File: src/rtl/calc_display_driver.sv
// Captures an 8-bit result, converts it to BCD by sequential double-dabble and scans it onto a 3-digit 7-segment display.
// Optional leading-zero blanking: define CALC_DISP_LZB_EN.
module calc_display_driver #(
  parameter int unsigned REFRESH_DIV = 1024
) (
  input  logic       clock,
  input  logic       Reset,
  input  logic [7:0] value,
  input  logic       load,
  output logic       busy,
  output logic [6:0] seg,
  output logic [2:0] digit_en
);

  localparam logic [1:0] S_IDLE   = 2'd0;
  localparam logic [1:0] S_SHIFT  = 2'd1;
  localparam logic [1:0] S_UPDATE = 2'd2;

  localparam logic [15:0] DIV_LAST = 16'(REFRESH_DIV - 1);

  logic [1:0]  r_state;
  logic [7:0]  r_shift;
  logic [11:0] r_bcd;
  logic [2:0]  r_cnt;
  logic        r_pend;
  logic [7:0]  r_pend_val;
  logic [3:0]  r_hun, r_ten, r_one;
  logic [15:0] r_div;
  logic [2:0]  r_de;
  logic [6:0]  r_seg;

  logic [11:0] w_adj;
  logic        w_wrap;
  logic [2:0]  w_de_nxt;
  logic [3:0]  w_nib;
  logic        w_blank;
  logic [6:0]  w_seg_nxt;

  function automatic logic [6:0] seg_decode(input logic [3:0] nib);
    case (nib)
      4'd0:    seg_decode = 7'h3F;
      4'd1:    seg_decode = 7'h06;
      4'd2:    seg_decode = 7'h5B;
      4'd3:    seg_decode = 7'h4F;
      4'd4:    seg_decode = 7'h66;
      4'd5:    seg_decode = 7'h6D;
      4'd6:    seg_decode = 7'h7D;
      4'd7:    seg_decode = 7'h07;
      4'd8:    seg_decode = 7'h7F;
      4'd9:    seg_decode = 7'h6F;
      default: seg_decode = 7'h00;
    endcase
  endfunction

  always_comb begin
    w_adj = r_bcd;
    for (int unsigned i = 0; i < 3; i++) begin
      if (r_bcd[i*4 +: 4] >= 4'd5) w_adj[i*4 +: 4] = r_bcd[i*4 +: 4] + 4'd3;
    end
  end

  always_ff @(posedge clock) begin
    if (Reset) begin
      r_state    <= S_IDLE;
      r_shift    <= '0;
      r_bcd      <= '0;
      r_cnt      <= '0;
      r_pend     <= 1'b0;
      r_pend_val <= '0;
      r_hun      <= '0;
      r_ten      <= '0;
      r_one      <= '0;
    end else begin
      case (r_state)
        S_IDLE: begin
          if (load) begin
            r_shift <= value;
            r_bcd   <= '0;
            r_cnt   <= '0;
            r_state <= S_SHIFT;
          end
        end
        S_SHIFT: begin
          {r_bcd, r_shift} <= {w_adj[10:0], r_shift, 1'b0};
          r_cnt <= r_cnt + 3'd1;
          if (r_cnt == 3'd7) r_state <= S_UPDATE;
          if (load) begin
            r_pend     <= 1'b1;
            r_pend_val <= value;
          end
        end
        S_UPDATE: begin
          r_hun <= r_bcd[11:8];
          r_ten <= r_bcd[7:4];
          r_one <= r_bcd[3:0];
          r_pend <= 1'b0;
          // A load arriving in this cycle supersedes the stored pending value.
          if (load || r_pend) begin
            r_shift <= load ? value : r_pend_val;
            r_bcd   <= '0;
            r_cnt   <= '0;
            r_state <= S_SHIFT;
          end else begin
            r_state <= S_IDLE;
          end
        end
        default: r_state <= S_IDLE;
      endcase
    end
  end

  always_comb begin
    w_wrap   = (r_div == DIV_LAST);
    w_de_nxt = w_wrap ? {r_de[1:0], r_de[2]} : r_de;
    w_blank  = 1'b0;
    case (w_de_nxt)
      3'b010: begin
        w_nib = r_ten;
`ifdef CALC_DISP_LZB_EN
        w_blank = (r_hun == 4'd0) && (r_ten == 4'd0);
`endif
      end
      3'b100: begin
        w_nib = r_hun;
`ifdef CALC_DISP_LZB_EN
        w_blank = (r_hun == 4'd0);
`endif
      end
      default: w_nib = r_one;
    endcase
    w_seg_nxt = w_blank ? 7'h00 : seg_decode(w_nib);
  end

  // seg is decoded for the digit being enabled on the same edge.
  always_ff @(posedge clock) begin
    if (Reset) begin
      r_div <= '0;
      r_de  <= 3'b001;
      r_seg <= 7'h3F;
    end else begin
      r_div <= w_wrap ? '0 : r_div + 16'd1;
      r_de  <= w_de_nxt;
      r_seg <= w_seg_nxt;
    end
  end

  assign busy     = (r_state != S_IDLE);
  assign seg      = r_seg;
  assign digit_en = r_de;

endmodule

File: config.mk
export PLATFORM = asap7
export DESIGN_NAME = calc_display_driver
export DESIGN_NICKNAME = d
export VERILOG_FILES = /design/src/rtl/calc_display_driver.sv
export SDC_FILE = /design/constraint.sdc
export NUM_CORES = 1
export LEC_CHECK = 0
export ABC_AREA = 0
export BUFFER_PORTS_ARGS = -buffer_cell BUFx2_ASAP7_75t_R
export CORE_MARGIN = 1
export CORE_UTILIZATION = 50
export CORNER = BC
export DETAILED_ROUTE_END_ITERATION = 10
export PLACE_DENSITY = 0.69
export SYNTH_ARGS = -nofsm -noshare
export SYNTH_HDL_FRONTEND = slang
export SYNTH_SLANG_ARGS = --single-unit
File: constraint.sdc
# times in ps, capacitances in fF
create_clock -name clock -period 310 [get_ports clock]
set_input_delay 31 -clock clock [delete_from_list [all_inputs] [get_ports clock]]
set_output_delay 31 -clock clock [all_outputs]
set_load 2 [all_outputs]
**After elaboration in Yosys (flattened, before gate mapping)**

Memories as Yosys holds them, arrays and structs flattened. A register that Yosys moved wholly into a read port is not among the register bits.
Index checks and enable logic that the tools add are counted.

- Equality and inequality tests: 10
- Divide/modulo/power cells: 0
- Shift operators: 0
- Add/sub/neg operators: 5
- Reduce and logical (&&, ||, !) cells: 9
- $mul: 0
- Order comparisons: 3
- Muxes and demuxes: 21
- Bitwise operators: 0

Operators by type and width:

| operator | count |
|---|---|
| 12-bit case mux with 3 select lines | 1 |
| 12-bit two-way mux | 2 |
| 8-bit two-way mux | 3 |
| 8-bit case mux with 3 select lines | 1 |
| 16-bit by 1-bit adder with 16-bit output (second input constant) | 1 |
| 16-bit by 10-bit == test with 1-bit output (second input constant) | 1 |
| 4-bit by 3-bit >= comparator with 1-bit output (second input constant) | 3 |
| 3-bit two-way mux | 4 |
| 3-bit case mux with 3 select lines | 1 |
| 4-bit by 2-bit adder with 4-bit output (second input constant) | 2 |
| 4-bit two-way mux | 2 |
| 2-bit != test (second input constant) | 4 |
| 4-bit case mux with 2 select lines | 1 |
| 3-bit == test (second input constant) | 2 |
| 2-bit case mux with 3 select lines | 1 |
| 2-bit two-way mux | 2 |
| 2-bit AND reduction | 2 |
| 2-bit nonzero test | 2 |
| 3-bit by 1-bit adder with 3-bit output (second input constant) | 1 |
| 3-bit by 2-bit adder with 3-bit output (second input constant) | 1 |
| 3-bit by 2-bit == test with 1-bit output (second input constant) | 1 |
| 3-bit AND reduction | 1 |
| 3-bit nonzero test | 1 |
| 2-bit by 1-bit == test with 1-bit output (second input constant) | 1 |
| 6 further kinds | 7 |

- Bits of input ports: 11
- Latch bits: 0
- Bits in read-only memories: 112
- Memories kept: 1
- Bits in writable memories: 0
- Flip-flop bits (word level): 65

Memory list:

| name | depth | bits a word | rd ports | clocked after memory_dff | wr ports | RTL line | source |
|---|---|---|---|---|---|---|---|
| (no name shown) | 16 | 7 | 1 | 1 | 0 | 40 | `case (nib)` |

**Longest topological paths before layout**

Gate-level depths: netlist (run 1).

- Depth in word-level cells: 4
- Gate-level depth with buffers: 9
- Mapped depth without buffers: 7

**Worst setup path before layout (run 1)**

OpenSTA, ideal clock, no wires.

- Kind: reg2reg
- Start point: reg r_div[0]
- End point: reg r_seg[3], in the netlist seg[3]
- Period minus slack after synthesis: 265.9 ps
- Required time: 294.8 ps
- Path buffers: 2
- Arrival time: 250.7 ps
- Cell stages (with the launch flop): 10
- Slack: 44.1 ps
- Path through: DFFHQNx1 > OR5x1 > BUFx3 > OR3x2 > BUFx6f > OR5x1 > AO31x2 > OA211x2 > NAND2x1 > AO31x2

- Word-level cells in the longest chain between the ends: 4
- Elaborated cells on any way between the ends: 5
- Classes of those cells: eq/ne: 3; mux: 2

RTL lines:

| what | RTL line | source |
|---|---|---|
| from (decl) | 28 | `logic [15:0] r_div;` |
| from (signal assigned) | 141 | `r_div <= w_wrap ? '0 : r_div + 16'd1;` |
| 16-bit by 10-bit == test with 1-bit output * | 113 | `w_wrap = (r_div == DIV_LAST);` |
| 3-bit two-way mux * | 114 | `w_de_nxt = w_wrap ? {r_de[1:0], r_de[2]} : r_de;` |
| 3-bit == test or 3-bit by 2-bit == test with 1-bit output (tied branches) | 116 | `case (w_de_nxt)` |
| 4-bit case mux with 2 select lines * | 116 |  |
| to (decl) | 30 | `logic [6:0] r_seg;` |

Mark *: on every way between the ends. The rest lies on a longest branch, timed or not.
A chain may end at the register's enable or synchronous reset.

**Final worst setup path (run 1)**

- Start point: reg r_div[0]
- End point: reg r_div[15]

- Word-level cells in the longest chain between the ends: 2
- Elaborated cells on any way between the ends: 3
- Classes of those cells: add/sub: 1; eq/ne: 1; reduce/logical: 1

RTL lines:

| what |
|---|
| parallel branches: the longest is 2 deep, another holds 16-bit by 1-bit adder with 16-bit output |

Several ways; the timed one is not identified.

==> results.toml, run 1 <==
[layout]
fin_util_pct = 54.3
diodes = 0
design_area_sq_um = 60.9
nNetsFinal = 456
drive_gt1_share_pct = 35.1
final-instance-count-excl-fill = 528
final_common_cell = "DFFHQNx1"
mostFrequentLayoutCells = "DFFHQNx1, NAND2x1, OA211x2"
syn_to_final_growth_pct = 6.69

[route]
postRouteAntennaNets = 0
drt-wirelength-per-cell_um = 1.78
wl_um = 942
drc = 0
first_iter_violations = 135
vias = 3933
via_per_inst = 7.45
drtPass1Iterations = 4

[power]
p_leak_nw = 41.3
internal-power_mw = 0.543
p_switching_mw = 0.173
p_sw_share_pct = 24.1
pwr-share-seq_pct = 51.6
power_density_mw_per_mm2 = 11800
p_comb_share_pct = 9.4
clkPwrFrac_pct = 39.0
total_power_mw = 0.716
vdd_drop_max_mv = 8.14

[setup_path]
critPathCaptureType = "flop"
reg2reg_to = "r_div[15]"
critPathTopFamily = "simple AND/OR/NAND/NOR gates"
critPathLaunchType = "flop"
r2r-start = "r_div[0]"
rr_worst_depth = 7
cp_num_cells = 7
slowest_delay_ps = 52
worstPathCellList = "OR5x1 -> OR3x2 -> OR3x4 -> OR2x2 -> OR3x1 -> XOR2x2 -> AND2x2"
cp.arrival_ps = 318
path_buf_inv = 0
crit_slowest_cell = "OR5x1"
crit_end = "r_div[15]"
worst-setup-path-type = "flop to flop"
r2r_setup_slack_ps = 33
worstPathMaxFanout = 11
worstSetupStartpoint = "r_div[0]"
required_ps = 351

[die]
io_pins = 22
dieHeight_um = 12.7
die-area_sq_um = 161
rows = 39
start_util_pct = 50.9
fp.coreArea_sq_um = 112
dieWidth_um = 12.7

[timing]
setup_viol = 0
setup_slack_ps = 32.6
rsz0062_at_grt = "false"
maxSlewViolCount = 0
fin_tns_setup_ps = 0
maxSlewHeadroom_pct = 67.6
finalClockSkew_ps = 3.96
hold_viol = 0
period_share_pct = 89.5
fmax_mhz = 3610
tightest_slew_ps = 104
hold_ws_ps = 5.30
period_minus_slack_ps = 277

[synthesis]
yosys_warnings = 1
synth_nets = 448
synth_cell_type_count = 37
yosysSeqAreaShare_pct = 36.8
syn-cell-area_sq_um = 57.1
syn_avg_cell_area_sq_um = 0.131
ys_seq_elements = 72
syn_inst = 437

[run]
cap_violations = 0

[place]
place_inst = 512
dp_hpwl_um = 652
placed_cell_area_sq_um = 58.9
globalplace.congestion = 0.542
port_buffers = 21
place_ws_ps = 29.6

[clock_tree]
numCtsBuffers = 9
cts-resized-gates = 0
postCtsSetupRepairBufs = 0
holdBufCountCts = 0
htree_levels = 3
cts_root_buffer = "BUFx4"
clk_latency_ps = 48
cts_tree = "built"
cts_sinks = 72
cts.reportedPaths.clkPinSlew_ps = 17
clockBufferDepth = 2

[status]
status = "complete, no violations"

[grt]
grt_overflow = 0
grt_max_degree = 49
grt_pass1_vias = 3486
track_usage_pct = 7.27
grt_pass1_wl_mm = 1.55

[hold_path]
hold_class = "input port to flop"
## layout make-up
class,count,area [sq um]
multi-input combinational,299,31.9
tap,78,2.27
inverter,36,1.59
clock inverter,3,0.248
sequential,72,21.0
clock buffer,13,1.74
fill,582,51.1
timing repair buffer,27,2.11
## synthesized netlist by cell type
| cell | number | area [sq um] |
|---|---|---|
| BUFx6f | 1 | 0.146 |
| AO31x2 | 7 | 1.63 |
| OR2x4 | 3 | 0.350 |
| OAI21x1 | 10 | 1.17 |
| XNOR2x2 | 3 | 0.481 |
| BUFx3 | 3 | 0.262 |
| NAND2x1 | 47 | 4.11 |
| BUFx4f | 1 | 0.117 |
| BUFx8 | 2 | 0.350 |
| AND3x1 | 15 | 1.31 |
| NOR3x1 | 2 | 0.321 |
| AND2x6 | 1 | 0.175 |
| INVx1 | 35 | 1.53 |
| AND4x1 | 6 | 0.612 |
| AND2x2 | 14 | 1.22 |
| INVx2 | 1 | 0.0583 |
| AOI21x1 | 5 | 0.583 |
| AO32x1 | 13 | 1.52 |
| OA211x2 | 42 | 4.90 |
| OR4x2 | 3 | 0.350 |
| OA21x2 | 16 | 1.63 |
| NOR2x1 | 18 | 1.57 |
| OR3x2 | 2 | 0.204 |
| OAI22x1 | 2 | 0.292 |
| AND4x2 | 2 | 0.233 |
| AND5x1 | 3 | 0.350 |
| AOI211x1 | 2 | 0.350 |
| BUFx2 | 23 | 1.68 |
| OR4x1 | 1 | 0.102 |
| AO21x1 | 37 | 3.24 |
| OR2x2 | 8 | 0.700 |
| OA31x2 | 5 | 1.09 |
| OR3x4 | 3 | 0.394 |
| DFFHQNx1 | 72 | 21.0 |
| OR5x1 | 4 | 0.467 |
| XOR2x2 | 5 | 0.802 |
| OR3x1 | 20 | 1.75 |
## sequential cells by signal (all words and copies together) (netlist names)
register    flops
digit_en        3
r_bcd          12
r_cnt           3
r_div          16
r_hun           4
r_one           4
r_pend          1
r_pend_val      8
r_shift         8
r_state         2
r_ten           4
seg             7
## power groups by stage
stage	combinational, mW	clock, mW	sequential [mW]
after floorplan	0.0614	0	0.380
after global placement	0.0666	0	0.382
after detailed placement	0.0672	0	0.382
after CTS	0.0674	0.284	0.369
after global routing	0.0707	0.294	0.369
final	0.0676	0.279	0.369
## layer usage
metal	GRT usage, %	up-vias	routed length (um)	part of all wire (%)
M1	-	1574	-	-
M2	17.9	2152	413	44
M3	13.0	178	441	47
M4	1.74	29	59	6.3
M5	3.22	0	28	3.0
M6	0	0	0	0
M7	0	-	0	0
## logic make-up after synthesis
| group | count (synthesis) | synth area share (%) |
|---|---|---|
| flops | 72 | 36.8 |
| xor+xnor | 8 | 2.25 |
| compound gates | 139 | 28.8 |
| simple gates | 152 | 24.9 |
| buf+inv | 66 | 7.26 |
## worst min path at each step
| stage | to | from | cells after the start |
|---|---|---|---|
| 3_5_place_dp | r_bcd[0] | r_shift[7] | 1 |
| 6_report | r_pend_val[0] | value[0] | 2 |
| 3_3_place_gp | r_bcd[0] | r_shift[7] | 1 |
| 4_1_cts | r_pend_val[0] | value[0] | 2 |
| 5_1_grt | r_pend_val[4] | value[4] | 2 |
| 2_1_floorplan | r_bcd[0] | r_shift[7] | 1 |
No activity file was read; power rests on OpenSTA's default activity.
==> run 2, diff against run 1 <==
MAX_ROUTING_LAYER = M5   (was unset)
==> run 2 against run 1 <==
Net effect:
- worst setup slack about the same
- non-clock buffer count unchanged
- register-to-register slack about the same
- critical path type unchanged
- clock power decreased by 19%
- first-iteration DRC count decreased by 22%
==> results.toml, run 2 (same netlist as run 1, synthesis figures left out) <==
[status]
status = "complete, no violations"

[timing]
period_minus_slack_ps = 277
fmax_mhz = 3610
fin_tns_setup_ps = 0
hold_ws_ps = 6.11
period_share_pct = 89.5
rsz0062_at_grt = "false"
finalClockSkew_ps = 2.83
setup_slack_ps = 32.7
hold_viol = 0
tightest_slew_ps = 103
setup_viol = 0
maxSlewViolCount = 0
maxSlewHeadroom_pct = 67.7

[layout]
nNetsFinal = 456
final_common_cell = "DFFHQNx1"
diodes = 0
top_register = "r_div"
nFillCells = 597
largest_register_ffs = 16
drive_gt1_share_pct = 35.1
seq_area_sq_um = 21.0
multi_input_area_sq_um = 31.9
mostFrequentLayoutCells = "DFFHQNx1, NAND2x1, OA211x2"
syn_to_final_growth_pct = 5.95
reg.largest.list = "r_div: 16 flops, r_bcd: 12 flops"
fin_util_pct = 54.0

[die]
io_pins = 22
die-area_sq_um = 161
dieWidth_um = 12.7
rows = 39
fp.coreArea_sq_um = 112
dieHeight_um = 12.7
start_util_pct = 50.9

[grt]
grt_overflow = 0
track_usage_pct = 9.35
grt_pass1_vias = 3550
grt_pass1_wl_mm = 1.55
grt_max_degree = 49

[place]
place_ws_ps = 29.4
globalplace.congestion = 0.596
dp_hpwl_um = 649
port_buffers = 21

[route]
first_iter_violations = 105
drtPass1Iterations = 3
wl_um = 918
postRouteAntennaNets = 0
vias = 3868
via_per_inst = 7.33
drc = 0
wl_m4_um = 52
drt-wirelength-per-cell_um = 1.74
m3_length_um = 420
wl_m2_um = 415

[setup_path]
cp.arrival_ps = 317
worstPathMaxFanout = 11
required_ps = 349
critPathCaptureType = "flop"
critPathLaunchType = "flop"
rr_worst_depth = 7
worst-setup-path-type = "flop to flop"

[clock_tree]
clk_latency_ps = 47
cts_sinks = 72
cts_tree = "built"
holdBufCountCts = 0
postCtsSetupRepairBufs = 0
clockBufferDepth = 2
cts-resized-gates = 0
numCtsBuffers = 9
cts_root_buffer = "BUFx4"
htree_levels = 3
cts.reportedPaths.clkPinSlew_ps = 17

[power]
total_power_mw = 0.664
p_leak_nw = 40.7
vdd_drop_max_mv = 4.60
power_density_mw_per_mm2 = 11000

[hold_path]
hold_class = "input port to flop"
worstHoldPathCells = 2

[run]
cap_violations = 0
run 2: through the flow:
step | instances | cell area [sq um]
after global routing | 528 | 60.4
after detailed placement | 512 | 58.9
final | 528 | 60.4
after global placement | 512 | 58.9
after floorplan | 437 | 57.1
after CTS | 528 | 60.4
run 2: final timing paths:
path | startpoint | slack [ps] | endpoint
max reg2reg | r_div[0] | 33 | r_div[15]
min | value[0] | 6 | r_pend_val[0]
min reg2reg | r_shift[7] | 34 | r_bcd[0]
max | r_div[0] | 33 | r_div[15]
run 2: routing by layer:
metal / share of wire (%) / up-vias / track usage (%)
M7: 0 / - / -
M6: 0 / 0 / -
M5: 3.2 / 0 / 3.12
M4: 5.7 / 35 / 1.87
M3: 46 / 167 / 12.9
M2: 45 / 2092 / 17.5
M1: - / 1574 / -
run 2: power breakdown:
part / total (mW) / internal, mW / switching (mW)
logic: 0.0675 / 0.0341 / 0.0334
registers: 0.369 / 0.362 / 0.00762
clock network: 0.227 / 0.104 / 0.123
total: 0.664 / 0.500 / 0.164
run 2: final cells by class:
type | instances | share of cell area, %
multi-input combinational | 299 | 52.8
sequential | 72 | 34.7
tap | 78 | 3.76
timing repair buffer | 27 | 3.50
inverter | 36 | 2.63
clock buffer | 14 | 2.34
clock inverter | 2 | 0.241
run 2: worst max-delay path, cell delays in order, from the launching register on:
cell	delay [ps]
DFFHQNx1	49
OR5x1	53
OR3x2	43
OR3x4	38
OR2x2	22
OR3x1	25
XOR2x2	25
AND2x2	14
==> run 3, diff against run 2 <==
BUFFER_PORTS_ARGS = unset   (was -buffer_cell BUFx2_ASAP7_75t_R)
DONT_BUFFER_PORTS = 1   (was unset)
PLACE_DENSITY = 0.8   (was 0.69)
clock period = 258 ps   (was 310 ps; I/O delays follow)
==> run 3 against run 2 <==
Net effect:
- non-clock buffer count up 21
- via count increased by 2.1%
- global-route usage hardly changed
- critical endpoint unchanged
- hold slack worse by 2.6 ps
- die area did not move
- fmax is 9.2% higher
==> results.toml, run 3 (same netlist as run 1, synthesis figures left out) <==
[die]
io_pins = 22
rows = 39
die-area_sq_um = 161
dieHeight_um = 12.7
fp.coreArea_sq_um = 112
start_util_pct = 50.9
dieWidth_um = 12.7

[layout]
syn_to_final_growth_pct = 9.53
largest_register_ffs = 16
diodes = 0
drive_gt1_share_pct = 38.4
reg.largest.list = "r_div: 16 flops, r_bcd: 12 flops"
final-instance-count-excl-fill = 549
nFillCells = 522
final_common_cell = "DFFHQNx1"
top_register = "r_div"
mostFrequentLayoutCells = "DFFHQNx1, NAND2x1, OA211x2"
nNetsFinal = 477
fin_util_pct = 55.8

[power]
power_density_mw_per_mm2 = 13100
total_power_mw = 0.816
vdd_drop_max_mv = 5.22
p_leak_nw = 43.7

[setup_path]
crit_slowest_cell = "DFFHQNx2"
worstPathCellList = "OR5x1 -> OR3x2 -> OR3x4 -> OR2x2 -> OR3x1 -> XOR2x2 -> AND2x2"
worst-setup-path-type = "flop to flop"
slowest_delay_ps = 48
critPathLaunchType = "flop"
cp.arrival_ps = 293
critPathTopFamily = "simple AND/OR/NAND/NOR gates"
path_buf_inv = 0
required_ps = 297
critPathCaptureType = "flop"
r2r_setup_slack_ps = 4
worstPathMaxFanout = 10

[timing]
maxSlewHeadroom_pct = 66.5
maxSlewViolCount = 0
setup_viol = 0
hold_viol = 0
finalClockSkew_ps = 3.11
hold_ws_ps = 3.51
period_share_pct = 98.4
tightest_slew_ps = 107
period_minus_slack_ps = 254
fmax_mhz = 3940

[route]
postRouteAntennaNets = 0
drc = 0
vias = 3950
first_iter_violations = 162
drtPass1Iterations = 4
via_per_inst = 7.19
wl_um = 940
drt-wirelength-per-cell_um = 1.71

[grt]
grt_overflow = 0
track_usage_pct = 9.37
grt_pass1_wl_mm = 1.57
grt_pass1_vias = 3616
grt_max_degree = 49

[clock_tree]
cts_root_buffer = "BUFx4"
clk_latency_ps = 47
htree_levels = 3
clockBufferDepth = 2
cts.reportedPaths.clkPinSlew_ps = 18
cts_tree = "built"
numCtsBuffers = 9
cts_sinks = 72

[run]
cap_violations = 0

[hold_path]
hold_class = "input port to flop"

[place]
port_buffers = 0
place_inst = 508
dp_hpwl_um = 655
globalplace.congestion = 0.624

[status]
status = "complete, no violations"
-- run 3: cell types whose count changed in the layout (fill, tap and decap cells not counted) --
cell,change
INVx3,+1
NAND2x2,+1
DFFHQNx1,-1
BUFx3,+23
INVx5,+1
BUFx4f,-2
NAND2x1,-1
DFFHQNx2,+1
BUFx12,+1
BUFx2,-3
-- run 3: layout make-up --
cell class	count	area, sq um	area share (%)
multi-input cells	299	32.0	51.2
flip-flops and latches	72	21.0	33.6
repair buffers	48	3.98	6.37
well taps	78	2.27	3.64
inverters	36	1.59	2.54
clock buffers	12	1.34	2.15
clock inverters	4	0.321	0.513
-- run 3: worst register-to-register path: cells and delay by family, from the launching register on --
family | cells | stage delay (ps)
and+or+nand+nor | 6 | 173
xor gates and xnor gates | 1 | 26
DFF | 1 | 48
-- run 3: timing repair --
action | CTS | global route
setup buffers | 3 | 3
hold endpoints to repair | 24 | 1
resized for setup | 1 | 0
endpoints found under the setup margin | 2 | 8
pin swaps | 2 | 0
cloned | 0 | 0
hold buffers | 18 | 1
-- run 3: final timing paths --
check | from | end | depth (start not counted)
max reg2reg | r_div[0] | r_div[15] | 7
max | r_div[0] | r_div[15] | 7
min | load | r_bcd[0] | 3
min reg2reg | r_shift[7] | r_bcd[0] | 1
-- run 3: stage by stage --
| step | setup WS [ps] | setup TNS [ps] | area, sq um |
|---|---|---|---|
| final | 4.01 | 0 | 62.5 |
| after floorplan | -0.704 | -1.78 | 57.1 |
| after CTS | 0.871 | 0 | 62.2 |
| after global routing | -0.0803 | -0.0803 | 62.5 |
| after global placement | -0.342 | -0.342 | 58.9 |
| after detailed placement | -5.25 | -5.25 | 58.9 |
-- run 3: where the power goes --
group          total, mW  leakage, nW  switching [mW]  internal, mW
logic             0.0857         30.9          0.0398        0.0459
registers          0.443         11.6         0.00842         0.434
clock network      0.288         1.27           0.155         0.132
-- run 3: metal layers --
metal  routed length (um)  global-route usage (%)  up-vias
M1                      -                       -     1616
M2                    383                    16.3     2123
M3                    463                    14.4      180
M4                     67                    1.94       31
M5                     26                    2.41        0
M6                      0                       -        0
M7                      0                       -        -
